`src/rtl/lm_sm_sequencer_if.sv`:
```
// ---------------------------------------------------------------------------
// lm_sm_sequencer_if
// Bundle between the fetch stage and the LM/SM sequencer.
//   master : fetch/hazard side. Drives the fetched instruction and the
//            pipeline control inputs, and consumes the IR-replacement outputs.
//   slave  : the sequencer itself.
// Signals:
//   IR_in        instruction word at fetch output (IROut)
//   IR_valid     IR_in is a real instruction, not a bubble
//   stall        downstream hazard stall
//   flush        control-flow redirect
//   IR_load_mux  1 = fetch takes new_IR_multi instead of imem data
//   new_IR_multi micro-op word produced by the sequencer
//   PCWrite_seq  0 = hold PC (ANDed into the fetch PCWrite)
//   busy         a multi-cycle sequence is in progress
// ---------------------------------------------------------------------------
interface lm_sm_sequencer_if;
    logic [15:0] IR_in;
    logic        IR_valid;
    logic        stall;
    logic        flush;
    logic        IR_load_mux;
    logic [15:0] new_IR_multi;
    logic        PCWrite_seq;
    logic        busy;

    modport master (
        output IR_in,
        output IR_valid,
        output stall,
        output flush,
        input  IR_load_mux,
        input  new_IR_multi,
        input  PCWrite_seq,
        input  busy
    );

    modport slave (
        input  IR_in,
        input  IR_valid,
        input  stall,
        input  flush,
        output IR_load_mux,
        output new_IR_multi,
        output PCWrite_seq,
        output busy
    );
endinterface

```
`src/rtl/lm_sm_sequencer.sv`:
```
// ---------------------------------------------------------------------------
// lm_sm_sequencer
// Expands LM/SM multi-register instructions into a run of single LW/SW
// micro-ops, lowest set mask bit first. The micro-op for the k-th issued bit i
// (k = 0..7) is:
//   LM -> {4'b0100, i, ra, 3'b000, k}   LW Ri <- mem[Ra+k]
//   SM -> {4'b0101, i, ra, 3'b000, k}   SW mem[Ra+k] <- Ri
// The first micro-op is produced straight from IR_in in IDLE; the remaining
// ones come from latched state in ISSUE while the PC is held so that the
// LM/SM word stays parked at fetch output. Every other opcode passes through.
//
// Ports:
//   clk    rising-edge clock
//   reset  synchronous, active-high reset
//   bus    lm_sm_sequencer_if.slave (IR_in, IR_valid, stall, flush in;
//          IR_load_mux, new_IR_multi, PCWrite_seq, busy out)
// Parameters:
//   NOP_WORD  word issued for an LM/SM with an all-zero register mask
//
// Outputs are a combinational function of the registered state and IR_in:
// the first micro-op has to appear in the same cycle the LM/SM word is seen,
// so it cannot wait for a register stage.
// ---------------------------------------------------------------------------
module lm_sm_sequencer #(
    parameter logic [15:0] NOP_WORD = 16'hF000
) (
    input  logic                  clk,
    input  logic                  reset,
    lm_sm_sequencer_if.slave      bus
);

    localparam logic [3:0] OP_LM = 4'b0110;
    localparam logic [3:0] OP_SM = 4'b0111;
    localparam logic [3:0] OP_LW = 4'b0100;
    localparam logic [3:0] OP_SW = 4'b0101;

    typedef enum logic [0:0] {
        ST_IDLE  = 1'b0,
        ST_ISSUE = 1'b1
    } state_t;

    // Index of the lowest set bit; 0 when the mask is empty (callers never
    // rely on the value in that case).
    function automatic logic [2:0] lowest_bit(input logic [7:0] m);
        logic [2:0] idx;
        idx = 3'd0;
        for (int j = 7; j >= 0; j--) begin
            if (m[j]) begin
                idx = 3'(j);
            end else begin
                idx = idx;
            end
        end
        return idx;
    endfunction

    // Build one LW/SW micro-op word.
    function automatic logic [15:0] micro_op(input logic       sm,
                                             input logic [2:0] rd,
                                             input logic [2:0] ra,
                                             input logic [2:0] k);
        return {(sm ? OP_SW : OP_LW), rd, ra, 3'b000, k};
    endfunction

    // Registered sequencing state
    state_t      st_r;
    logic [7:0]  rem_mask_r;
    logic [2:0]  base_r;
    logic        is_sm_r;
    logic [2:0]  cnt_r;

    // Decode of the incoming instruction
    logic [3:0]  op_s;
    logic [2:0]  ra_s;
    logic [7:0]  mask_s;
    logic        op_is_multi_s;
    logic        op_is_sm_s;
    logic        multi_s;
    logic [2:0]  idle_bit_s;
    logic [7:0]  idle_rest_s;
    logic [2:0]  issue_bit_s;
    logic [7:0]  issue_rest_s;

    // IR_in[8] has no meaning for LM/SM
    logic        unused_ir_bit_s;

    // Output drivers
    logic        load_mux_s;
    logic [15:0] word_s;
    logic        pcwrite_s;
    logic        busy_s;

    assign op_s            = bus.IR_in[15:12];
    assign ra_s            = bus.IR_in[11:9];
    assign mask_s          = bus.IR_in[7:0];
    assign unused_ir_bit_s = bus.IR_in[8];
    assign op_is_sm_s      = (op_s == OP_SM);
    assign op_is_multi_s   = (op_s == OP_LM) || op_is_sm_s;
    assign multi_s         = bus.IR_valid && op_is_multi_s && !bus.stall && !bus.flush;

    // Bit issued straight from IR_in, and what is left after it.
    assign idle_bit_s      = lowest_bit(mask_s);
    assign idle_rest_s     = mask_s & ~(8'd1 << idle_bit_s);

    // Bit issued from the latched mask, and what is left after it.
    assign issue_bit_s     = lowest_bit(rem_mask_r);
    assign issue_rest_s    = rem_mask_r & ~(8'd1 << issue_bit_s);

    // Output decode from state and the current instruction
    always_comb begin
        load_mux_s = 1'b0;
        word_s     = 16'h0000;
        pcwrite_s  = 1'b1;
        busy_s     = 1'b0;
        if (reset) begin
            load_mux_s = 1'b0;
            word_s     = 16'h0000;
            pcwrite_s  = 1'b1;
            busy_s     = 1'b0;
        end else begin
            case (st_r)
                ST_ISSUE: begin
                    busy_s = 1'b1;
                    if (bus.flush) begin
                        // Redirect abandons the sequence; let fetch follow the new path.
                        load_mux_s = 1'b0;
                        word_s     = 16'h0000;
                        pcwrite_s  = 1'b1;
                    end else begin
                        load_mux_s = 1'b1;
                        word_s     = micro_op(is_sm_r, issue_bit_s, base_r, cnt_r);
                        // Release the PC only in the cycle the final micro-op actually issues.
                        if (!bus.stall && (issue_rest_s == 8'd0)) begin
                            pcwrite_s = 1'b1;
                        end else begin
                            pcwrite_s = 1'b0;
                        end
                    end
                end
                ST_IDLE: begin
                    busy_s = 1'b0;
                    if (multi_s) begin
                        load_mux_s = 1'b1;
                        if (mask_s == 8'd0) begin
                            word_s    = NOP_WORD;
                            pcwrite_s = 1'b1;
                        end else begin
                            word_s = micro_op(op_is_sm_s, idle_bit_s, ra_s, 3'd0);
                            // A single-bit mask is done in this cycle; otherwise hold the PC.
                            if (idle_rest_s == 8'd0) begin
                                pcwrite_s = 1'b1;
                            end else begin
                                pcwrite_s = 1'b0;
                            end
                        end
                    end else begin
                        load_mux_s = 1'b0;
                        word_s     = 16'h0000;
                        pcwrite_s  = 1'b1;
                    end
                end
                default: begin
                    load_mux_s = 1'b0;
                    word_s     = 16'h0000;
                    pcwrite_s  = 1'b1;
                    busy_s     = 1'b0;
                end
            endcase
        end
    end

    assign bus.IR_load_mux  = load_mux_s;
    assign bus.new_IR_multi = word_s;
    assign bus.PCWrite_seq  = pcwrite_s;
    assign bus.busy         = busy_s;

    // Sequencer state machine
    always_ff @(posedge clk) begin
        if (reset) begin
            st_r       <= ST_IDLE;
            rem_mask_r <= 8'd0;
            cnt_r      <= 3'd0;
            base_r     <= 3'd0;
            is_sm_r    <= 1'b0;
        end else begin
            case (st_r)
                ST_IDLE: begin
                    if (bus.flush) begin
                        rem_mask_r <= 8'd0;
                        cnt_r      <= 3'd0;
                    end else if (multi_s && (idle_rest_s != 8'd0)) begin
                        // First micro-op went out this cycle; park the rest.
                        st_r       <= ST_ISSUE;
                        rem_mask_r <= idle_rest_s;
                        base_r     <= ra_s;
                        is_sm_r    <= op_is_sm_s;
                        cnt_r      <= 3'd1;
                    end else begin
                        st_r <= ST_IDLE;
                    end
                end
                ST_ISSUE: begin
                    if (bus.flush) begin
                        st_r       <= ST_IDLE;
                        rem_mask_r <= 8'd0;
                        cnt_r      <= 3'd0;
                    end else if (bus.stall) begin
                        // Hold everything; the same micro-op is shown again.
                        st_r <= ST_ISSUE;
                    end else if (issue_rest_s == 8'd0) begin
                        // Last bit issued; cnt is cleared rather than stepped
                        // so it never wraps after an eighth micro-op.
                        st_r       <= ST_IDLE;
                        rem_mask_r <= 8'd0;
                        cnt_r      <= 3'd0;
                    end else begin
                        rem_mask_r <= issue_rest_s;
                        cnt_r      <= cnt_r + 3'd1;
                    end
                end
                default: begin
                    st_r       <= ST_IDLE;
                    rem_mask_r <= 8'd0;
                    cnt_r      <= 3'd0;
                end
            endcase
        end
    end

endmodule

```
`src/flat_wrapper.sv`:
```
// flat-port wrapper written by rule: the top's interface ports become plain ports
module lm_sm_sequencer_flat 
#(
    parameter logic [15:0] NOP_WORD = 16'hF000
)
  (clk, reset, bus_IR_in, bus_IR_valid, bus_stall, bus_flush, bus_IR_load_mux, bus_new_IR_multi, bus_PCWrite_seq, bus_busy);
  lm_sm_sequencer_if bus_i ();
  input  logic clk;
  input  logic reset;
  input wire logic [$bits(bus_i.IR_in)-1:0] bus_IR_in;
  input wire logic [$bits(bus_i.IR_valid)-1:0] bus_IR_valid;
  input wire logic [$bits(bus_i.stall)-1:0] bus_stall;
  input wire logic [$bits(bus_i.flush)-1:0] bus_flush;
  output wire logic [$bits(bus_i.IR_load_mux)-1:0] bus_IR_load_mux;
  output wire logic [$bits(bus_i.new_IR_multi)-1:0] bus_new_IR_multi;
  output wire logic [$bits(bus_i.PCWrite_seq)-1:0] bus_PCWrite_seq;
  output wire logic [$bits(bus_i.busy)-1:0] bus_busy;
  assign bus_i.IR_in = bus_IR_in;
  assign bus_i.IR_valid = bus_IR_valid;
  assign bus_i.stall = bus_stall;
  assign bus_i.flush = bus_flush;
  assign bus_IR_load_mux = bus_i.IR_load_mux;
  assign bus_new_IR_multi = bus_i.new_IR_multi;
  assign bus_PCWrite_seq = bus_i.PCWrite_seq;
  assign bus_busy = bus_i.busy;
  lm_sm_sequencer #(.NOP_WORD(NOP_WORD)) u_core (.clk(clk), .reset(reset), .bus(bus_i));
endmodule
```
`config.mk`:
```
export PLATFORM = ihp-sg13g2
export DESIGN_NAME = lm_sm_sequencer_flat
export DESIGN_NICKNAME = d
export VERILOG_FILES = /design/src/rtl/lm_sm_sequencer_if.sv /design/src/rtl/lm_sm_sequencer.sv /design/src/flat_wrapper.sv
export SDC_FILE = /design/constraint.sdc
export NUM_CORES = 1
export LEC_CHECK = 0
export BUFFER_PORTS_ARGS = -buffer_cell sg13g2_buf_2
export CORE_MARGIN = 24
export CORE_UTILIZATION = 40
export CTS_BUF_LIST = sg13g2_buf_16
export CTS_CLUSTER_DIAMETER = 200
export DETAILED_ROUTE_END_ITERATION = 10
export GPL_TIMING_DRIVEN = 0
export PLACE_DENSITY = 0.63
export SYNTH_ARGS = -nofsm -noshare
export SYNTH_HDL_FRONTEND = slang
export SYNTH_SLANG_ARGS = --single-unit
export TNS_END_PERCENT = 5
```
`constraint.sdc`:
```
create_clock -name clk -period 1.4 [get_ports clk]
set_clock_uncertainty 0.1 [all_clocks]
set_input_delay 0.07 -clock clk [delete_from_list [all_inputs] [get_ports clk]]
set_output_delay 0.07 -clock clk [all_outputs]
set_load 0.01 [all_outputs]
```
# After elaboration in Yosys (flattened, before gate mapping)

Index checks and enable logic that the tools add are counted.

Register bits after elaboration: 16
Input bits: 21
Logic and storage cells: 86

Add/sub/neg operators: 1
Equal/unequal tests: 4
Shift operators: 2
Muxes and demuxes: 54
Bitwise gates (word level): 6
Reductions and logical operators: 14

Operator list:

| kind                                             | number |
|---|---|
| 2-to-1 mux 16 bit                                | 4 |
| 2-to-1 mux 3 bit                                 | 21 |
| 2-to-1 mux 8 bit                                 | 5 |
| one-hot mux 16 bit (2 select lines)              | 1 |
| zero test 8 bit                                  | 3 |
| 2-to-1 mux 1 bit                                 | 17 |
| AND 8 bit                                        | 2 |
| NOT 8 bit                                        | 2 |
| one-hot mux 8 bit (2 select lines)               | 1 |
| left shift 1 x 3 -> 8 bit (first input constant) | 2 |
| == test 4 x 3 -> 1 bit (second input constant)   | 2 |
| one-hot mux 1 bit (2 select lines)               | 4 |
| nonzero test 8 bit                               | 1 |
| one-hot mux 3 bit (2 select lines)               | 1 |
| logical AND 1 bit                                | 5 |
| adder 3 x 1 -> 3 bit (second input constant)     | 1 |
| != test 3 x 2 -> 1 bit (second input constant)   | 1 |
| != test 3 bit (second input constant)            | 1 |
| AND reduction 3 bit                              | 1 |
| zero test 1 bit                                  | 2 |
| NOT 1 bit                                        | 2 |
| AND reduction 2 bit                              | 1 |
| logical OR 1 bit                                 | 1 |

# Longest topological paths before layout

Gate-level depths: netlist of run 1.

Word-level depth: 17
Gate-level depth with buffers: 9
Depth with buffers taken out: 6

# Least setup slack after synthesis of run 1

No wires, ideal clock.

Path type: reg2reg
Start point: reg u_core.st_r
End point: reg u_core.cnt_r[2]
Setup time: 0.127 ns
Data arrival time: 1.204 ns
Data required time: 1.173 ns
Path slack: -0.031 ns
Cell stages (with the launch flop): 9
Period minus slack after synthesis: 1.431 ns
Cell sequence: dfrbpq_1 buf_8 or2_2 or4_2 a221oi_1 buf_4 nor4_2 or4_2 o21ai_1

Word-level cells in the longest chain between the ends: 3

Ends and longest elaborated chain:

| what                             | RTL line               | source |
|---|---|---|
| start: declaration               | lm_sm_sequencer.sv:66  | `state_t st_r;` |
| start signal: assignment         | lm_sm_sequencer.sv:180 | `st_r <= ST_IDLE;` |
| start signal: assignment         | lm_sm_sequencer.sv:193 | `st_r <= ST_ISSUE;` |
| start signal: assignment         | lm_sm_sequencer.sv:199 | `st_r <= ST_IDLE;` |
| NOT 1 bit (no line)              | n/a                    |  |
| != test 3 x 2 -> 1 bit (no line) | n/a                    |  |
| AND reduction 2 bit (no line)    | n/a                    |  |
| end signal: assignment           | lm_sm_sequencer.sv:218 | `cnt_r <= cnt_r + 3'd1;` |
| end: declaration                 | lm_sm_sequencer.sv:70  | `logic [2:0] cnt_r;` |

Parallel ways exist; a longest one is shown, timed or not.
A chain may end at the register's enable or synchronous reset.

# Worst setup path in the final report of run 1

Start point: reg u_core.st_r
End point: reg u_core.rem_mask_r[3]

Word-level cells in the longest chain between the ends: 3

Ends and longest elaborated chain:

| what                             | RTL line               | source |
|---|---|---|
| NOT 1 bit (no line)              | n/a                    |  |
| != test 3 x 2 -> 1 bit (no line) | n/a                    |  |
| AND reduction 2 bit (no line)    | n/a                    |  |
| end signal: assignment           | lm_sm_sequencer.sv:194 | `rem_mask_r <= idle_rest_s;` |
| end signal: assignment           | lm_sm_sequencer.sv:217 | `rem_mask_r <= issue_rest_s;` |
| end: declaration                 | lm_sm_sequencer.sv:67  | `logic [7:0] rem_mask_r;` |

Parallel ways exist; a longest one is shown, timed or not.

==> summary.txt, run 1 <==
Critical path
  • Critical path required time: between 1000 and 1500 ps
  • CP startpoint kind: register
  • Worst Reg-to-Reg Cells: 8
  • Worst-path cell chain: or2_2, or4_2, a221oi_1, buf_4, nor4_2, buf_2, or4_2, a21oi_2
  • Worst Path Arrival: 1430 ps
  • Critical path's slowest cell: or4_2
  • Crit-path max FO: 6
  • Most frequent CP cell: or4_2
  • Crit end category: register
  • Slowest stage delay, CP: 250 ps
  • Worst Setup Path Type: register to register

STA
  • Fmax: about 0.65 GHz
  • Final setup fails: 10
  • RSZ-0062 raised after global routing: true
  • Max-fanout violation count: 0
  • Fin crit share: 1.092
  • Fin. max-slew vios: 0
  • Crit path time final: 1529 ps
  • Hold Violations, Final: 0
  • Relative slew margins: 0.8827
  • PnR worst setup slack: -128.6 ps
  • Worst Tran Pin Value: 294.2 ps

Finish
  • Area delta synth->final: 39.92%
  • # fillers: 326
  • Nets: 287
  • Share of layout cells above drive strength 1: 0.2679
  • Diode count: 0
  • Final Instance Area: 0.003275 mm^2

Worst hold path
  • HP Class: input pin to register
  • Hold path cells: 3

Synth
  • Syn_area_per_cell: 12.72 um^2
  • Main combinational cell family by area after synthesis: simple AND/OR/NAND/NOR gates
  • Synth Warn #: 1
  • Synth top area share: 0.3140
  • Most area-consuming cells after synthesis: dfrbpq_1, a21oi_1, o21ai_1
  • Yosys reg bits: 15
  • Post-synthesis mux area share: 0.007752
  • Compound-Gate Fraction of Synth Area: 0.2286
  • Simple-gate area share of the yosys netlist: 0.3558
  • Leading area contributor after synthesis: dfrbpq_1
  • Post-synthesis sequential area ratio: 0.3140
  • Ys flop type: dfrbpq_1
  • XOR/XNOR share of the synthesized area: 0
  • Post-synthesis cell count: roughly 180
  • Cell variety after synth: 30
  • Cell area after synthesis: 0.002341 mm^2

Routing
  • Drt first pass iters: 4
  • DR vias: 1465
  • DR WL/cell: roughly 23 um
  • Total Wirelength: 6226 um
  • Initial drt markers: 124
  • DR DRC count: 0
  • Via density: roughly 5.5
  • Number of nets with antenna violations after routing: 0

CTS
  • CTS tree: done
  • Max Buffers Root-to-Sink: 2
  • CTS H-tree depth: 2
  • CTS root buf: buf_16
  • TritonCTS Buffers: 5
  • Clk slew on worst S/H paths: 20 ps
  • Worst-Skew Late Latency: 130 ps
  • Sink Count: 15
  • Hold_buf cts: 0

Global routing
  • Largest net degree at the start of global routing: 9
  • Vias in the first global route: 1485
  • Initial antenna violation count: 0
  • First-pass GRT wire length: 9525 um
  • Overall routing resource usage: 0.05519
  • Congestion Overflow GR: 0

Status
  • Outcome: complete, but fails checks
  • Failing checks: setup timing

Die
  • Die area: approximately 0.015 mm^2
  • Die X: 124.5 um
  • Core ar.: 0.005481 mm^2
  • Row count: 19
  • Starting Density: 0.4270
  • # Taps: 0
  • Number of I/O pins: 40
  • Die H: between 100 and 150 um

Placement
  • I/O Buffers: 35
  • Post-DP HPWL: 4722 um
  • RePlAce Congestion: 0.5267
  • Total placed instance area: 0.002803 mm^2

Power and ir drop
  • Sequential share of power: 0.421
  • Logic pwr share: 0.093
  • PnR Total Power: 1421 uW
  • P_sw: 247.0 uW
  • P_int: about 1200 uW
  • Maximum VDD drop: 0.003101 V
  • Sw frac: 0.1738
  • Lkg Pwr: ~0.15 uW
  • Power share of the clock group: 0.486
  • PD cells: approximately 430 mW/mm^2

Job
  • Max Cap Viol: 0
==> what timing repair did <==
| item | CTS | global route |
|---|---|---|
| hold endpoints to repair | 0 | 0 |
| setup buffers | 11 | 11 |
| pin swaps | 12 | 15 |
| resized for setup | 15 | 7 |
| endpoints found under the setup margin | 25 | 24 |
==> state kept, by name, summed over array words and instances, names as in the netlist <==
signal	cells
u_core.base_r	3
u_core.cnt_r	3
u_core.rem_mask_r	7
u_core.is_sm_r	1
u_core.st_r	1
==> cells in the final DEF (no fill, tap or decap), types with 2 or more instances in the layout <==
master and count:
or4_2 3, or2_2 2, a221oi_1 2, o21ai_1 22, buf_8 2, inv_1 14
or2_1 4, nor3_1 5, buf_2 38, nor2b_1 7, nor2_2 4, a21oi_2 3
or3_2 4, nor3_2 2, nor4_2 2, buf_4 2, nor2_1 13, a21oi_1 19
nand3_1 4, a21o_1 5, nand3b_1 6, nand2b_1 8, a22oi_1 4, tielo 3
nor4_1 3, tiehi 15, buf_16 6, dfrbpq_1 14, and2_1 3, nand2_1 13
buf_1 28
==> power by group through the flow <==
stage	clock [uW]	combinational, uW	sequential (uW)
after global routing	723	146	599
after global placement	0	110	602
after floorplan	0	66.7	600
after detailed placement	0	113	602
after CTS	698	125	598
final	691	132	598
==> kinds of logic after synthesis <==
group | after synthesis
multiplexers | 1
AO/OA/AOI/OAI | 55
buffers and inverters | 25
other | 2
AND/OR/NAND/NOR | 86
flip-flops | 15
==> cell usage after synthesis, types with 3 or more instances <==
master    instances
a21oi_1          22
o21ai_1          22
dfrbpq_1         15
nor2_1           15
nand2_1          14
inv_1            13
buf_1             8
nand2b_1          8
nor2b_1           8
nand3b_1          6
nor3_1            6
a21o_1            5
a22oi_1           4
nand3_1           4
nor4_1            4
or2_1             4
or3_2             4
and2_1            3
or4_2             3
==> final timing paths <==
check                          startpoint  slack (ps)                                end
max                u_core.st_r$_SDFF_PP0_        -130  u_core.rem_mask_r[3]$_SDFFE_PP0P_
min                         bus_IR_in[10]          40      u_core.base_r[1]$_SDFFE_PP0P_
max reg2reg        u_core.st_r$_SDFF_PP0_        -130  u_core.rem_mask_r[3]$_SDFFE_PP0P_
min reg2reg  u_core.cnt_r[1]$_SDFFE_PP0P_         190       u_core.cnt_r[1]$_SDFFE_PP0P_
==> critical path: cells and delay by family (launching register included) <==
kind	cells	cell delay, ps
buf+inv	2	260
simple gates	4	710
compound gates	2	160
flops	1	180
==> metal layers <==
layer,part of all wire,up-vias,track usage,wire length [um]
Metal5,0,-,0,0
Metal4,0.021,0,0.0005931,128
Metal3,0.46,23,0.09070,2876
Metal2,0.52,651,0.1343,3221
Metal1,-,791,-,-
==> through the flow <==
step | TNS (ps) | hold slack (ps) | cells | worst slack (ps) | utilization
final | -646.7 | 37.44 | 265 | -128.6 | 0.5975
after floorplan | -46.75 | 80.93 | 200 | -29.90 | -
after global routing | -2007 | 49.44 | 265 | -207.8 | 0.5975
after global placement | -2533 | 164.1 | 235 | -279.6 | 0.5061
after CTS | -1870 | 27.32 | 255 | -156.6 | 0.5809
after detailed placement | -5959 | 167.6 | 239 | -508.4 | 0.5114
==> layout make-up <==
| class | count | area, um^2 | area share |
|---|---|---|---|
| multi-input combinational | 142 | 1435 | 0.4382 |
| sequential | 15 | 736.6 | 0.2249 |
| timing repair buffer | 60 | 542.5 | 0.1657 |
| clock buffer | 5 | 226.8 | 0.06925 |
| tie | 18 | 130.6 | 0.03989 |
| buffer | 11 | 127.0 | 0.03878 |
| inverter | 13 | 70.76 | 0.02161 |
| clock inverter | 1 | 5.443 | 0.001662 |
(Power assumes the default switching activity.)
==> inputs of run 2 (changes only) <==
Settings changed: CORE_MARGIN 24 to 18.
==> run 2 against run 1 <==
Effect of this change:
- maximum frequency rose by 2.6%
- core utilization fell by 0.59 points
- routed wire length fell by 6.2%
- the run still ends with setup timing unresolved
- final area fell by 1.6%
- register-to-register slack improved by 40 ps
- final cell count fell by 3.0%
- setup slack improved by 38 ps
- power barely moved
- highest routed layer unchanged
- combinational power barely moved
- clock power barely moved
- sequential power barely moved
==> summary.txt, run 2 (synthesis results as in run 1) <==
CTS
  • Sink Count: 15 (unchanged)
  • CTS tree: done (unchanged)
  • CTS root buf: buf_16 (unchanged)
  • Clk slew on worst S/H paths: 20 ps (about the same)
  • Max Buffers Root-to-Sink: 2 (unchanged)
  • Hold_buf cts: 0 (unchanged)
  • CTS H-tree depth: 2 (unchanged)
  • TritonCTS Buffers: 5 (unchanged)
  • Worst-Skew Late Latency: 130 ps (about the same)

Critical path
  • Worst Path Arrival: 1390 ps (was 1430 ps)
  • Crit end category: register (unchanged)
  • Worst Setup Path Type: register to register (unchanged)
  • Critical path's slowest cell: or4_2 (unchanged)
  • Slowest stage delay, CP: 230 ps (was 250 ps)
  • CP startpoint kind: register (unchanged)
  • Critical path required time: 1300 ps (was 1310 ps)
  • Crit-path max FO: 6 (unchanged)
  • Worst-path cell chain: or2_2, or4_2, a221oi_1, buf_4, nor4_2, buf_2, buf_1, or3_2, o21ai_1 (was or2_2, or4_2, a221oi_1, buf_4, nor4_2, buf_2, or4_2, a21oi_2)

Power and ir drop
  • PD cells: 441.2 mW/mm^2 (was 433.9 mW/mm^2)
  • Maximum VDD drop: 0.004039 V (was 0.003101 V)
  • Lkg Pwr: 0.1572 uW (was 0.1533 uW)

Finish
  • Area delta synth->final: 37.67% (was 39.92%)
  • Utilization after layout: 0.5916 (was 0.5975)
  • Largest Register: u_core.rem_mask_r (unchanged)
  • Share of layout cells above drive strength 1: 0.2763 (was 0.2679)
  • Most common cell after layout, fill and taps aside: buf_2 (unchanged)
  • Largest regs: u_core.rem_mask_r: 7 flops, u_core.base_r: 3 flops, u_core.cnt_r: 3 flops (unchanged)
  • Commonest cells after routing, fill and taps aside: buf_2, o21ai_1, buf_1 (was buf_2, buf_1, o21ai_1)
  • Max reg flops: 7 (unchanged)
  • Non-Filler Instances: 257 (was 265)
  • Nets: 279 (was 287)
  • Diode count: 0 (unchanged)

Global routing
  • Initial antenna violation count: 0 (unchanged)
  • Overall routing resource usage: 0.06551 (was 0.05519)
  • Congestion Overflow GR: 0 (unchanged)
  • Vias in the first global route: 1424 (was 1485)
  • First-pass GRT wire length: 8942 um (was 9525 um)
  • Largest net degree at the start of global routing: 9 (unchanged)

STA
  • Hold Violations, Final: 0 (unchanged)
  • Max-fanout violation count: 0 (unchanged)
  • Worst Tran Pin Value: 301.5 ps (was 294.2 ps)
  • Setup TNS: -447.8 ps (was -646.7 ps)
  • RSZ-0062 raised after global routing: true (unchanged)
  • Final setup fails: 8 (was 10)
  • Crit path time final: 1490 ps (was 1529 ps)
  • Relative slew margins: 0.8798 (was 0.8827)
  • Fin crit share: 1.064 (was 1.092)
  • Fmax: 0.6710 GHz (was 0.6542 GHz)
  • PnR worst setup slack: -90.22 ps (was -128.6 ps)
  • Fin. max-slew vios: 0 (unchanged)

Placement
  • Post-DP HPWL: 4471 um (was 4722 um)
  • Post-Place Cells: 239 (unchanged)
  • RePlAce Congestion: 0.5584 (was 0.5267)
  • I/O Buffers: 35 (unchanged)

Routing
  • Via density: 5.685 (was 5.528)
  • WL Metal2: 3113 um (was 3221 um)
  • DR DRC count: 0 (unchanged)
  • Routed wl Metal3: 2457 um (was 2876 um)
  • DR WL/cell: 22.72 um (was 23.49 um)
  • Initial drt markers: 101 (was 124)
  • DR vias: 1461 (was 1465)
  • Total Wirelength: 5838 um (was 6226 um)
  • Metal4 wire length: 267 um (was 128 um)
  • Number of nets with antenna violations after routing: 0 (unchanged)
  • Drt first pass iters: 4 (unchanged)

Die
  • Die area: 0.01266 mm^2 (was 0.01550 mm^2)
  • Die H: 112.5 um (was 124.5 um)
  • Core ar.: 0.005447 mm^2 (was 0.005481 mm^2)
  • Number of I/O pins: 40 (unchanged)
  • Starting Density: 0.4297 (was 0.4270)
  • # Taps: 0 (unchanged)
  • Die X: 112.5 um (was 124.5 um)
  • Row count: 19 (unchanged)

Job
  • Max Cap Viol: 0 (unchanged)

Worst hold path
  • HP Class: input pin to register (unchanged)

Status
  • Outcome: complete, but fails checks (unchanged)
  • Failing checks: setup timing (unchanged)
[run 2: cell types whose count changed in the layout (fill, tap and decap cells not counted), sizes merged]
cell,before,now
buf,76,68
[run 2: per-layer routing]
| metal | vias up | GRT usage | share of wire |
|---|---|---|---|
| Metal5 | - | 0 | 0 |
| Metal2 | 646 | 0.1697 | 0.53 |
| Metal3 | 39 | 0.1008 | 0.42 |
| Metal1 | 776 | - | - |
| Metal4 | 0 | 0 | 0.046 |
[run 2: final timing paths]
path	start	endpoint	slack [ps]	cells after the start
setup / recovery	u_core.st_r$_SDFF_PP0_	u_core.cnt_r[0]$_SDFFE_PP0P_	-90	9
hold / removal	bus_IR_in[12]	u_core.is_sm_r$_SDFFE_PP0P_	30	3
setup reg to reg	u_core.st_r$_SDFF_PP0_	u_core.cnt_r[0]$_SDFFE_PP0P_	-90	9
hold reg to reg	u_core.is_sm_r$_SDFFE_PP0P_	u_core.is_sm_r$_SDFFE_PP0P_	190	2
[run 2: layout make-up]
cell class                 count  area [um^2]
timing repair buffer          52        499.0
clock inverter                 1        5.443
buffer                        11        117.9
fill                         315         2224
sequential                    15        736.6
clock buffer                   5        226.8
inverter                      13        70.76
multi-input combinational    142         1435
tie                           18        130.6
[run 2: timing repair]
action                     in CTS  in global routing
pin swaps                       7                 11
setup endpoints to repair      24                 23
setup buffers                  12                  1
gates cloned                    0                  0
gates resized for setup        12                  8
[run 2: power breakdown]
part | switching [uW] | internal (uW)
Clock | 170 | 521
Combinational | 71.1 | 61.1
Sequential | 6.56 | 592
[run 2: critical path: cells and delay by family, from the launching register on]
family,cells,cell delay (ps)
AND/OR/NAND/NOR,4,580
buffers and inverters,3,310
flip-flops,1,190
AO/OA/AOI/OAI,2,180
[run 2: stage by stage]
| step | power (uW) | worst slack [ps] | hold slack, ps | area (um^2) |
|---|---|---|---|---|
| after CTS | 1418 | -92.51 | 23.05 | 3155 |
| after detailed placement | 714.4 | -449.1 | 165.1 | 2803 |
| after global routing | 1465 | -135.3 | 26.72 | 3222 |
| after floorplan | 666.5 | -29.90 | 80.93 | 2457 |
| final | 1422 | -90.22 | 30.45 | 3222 |
| after global placement | 708.9 | -246.1 | 164.2 | 2774 |
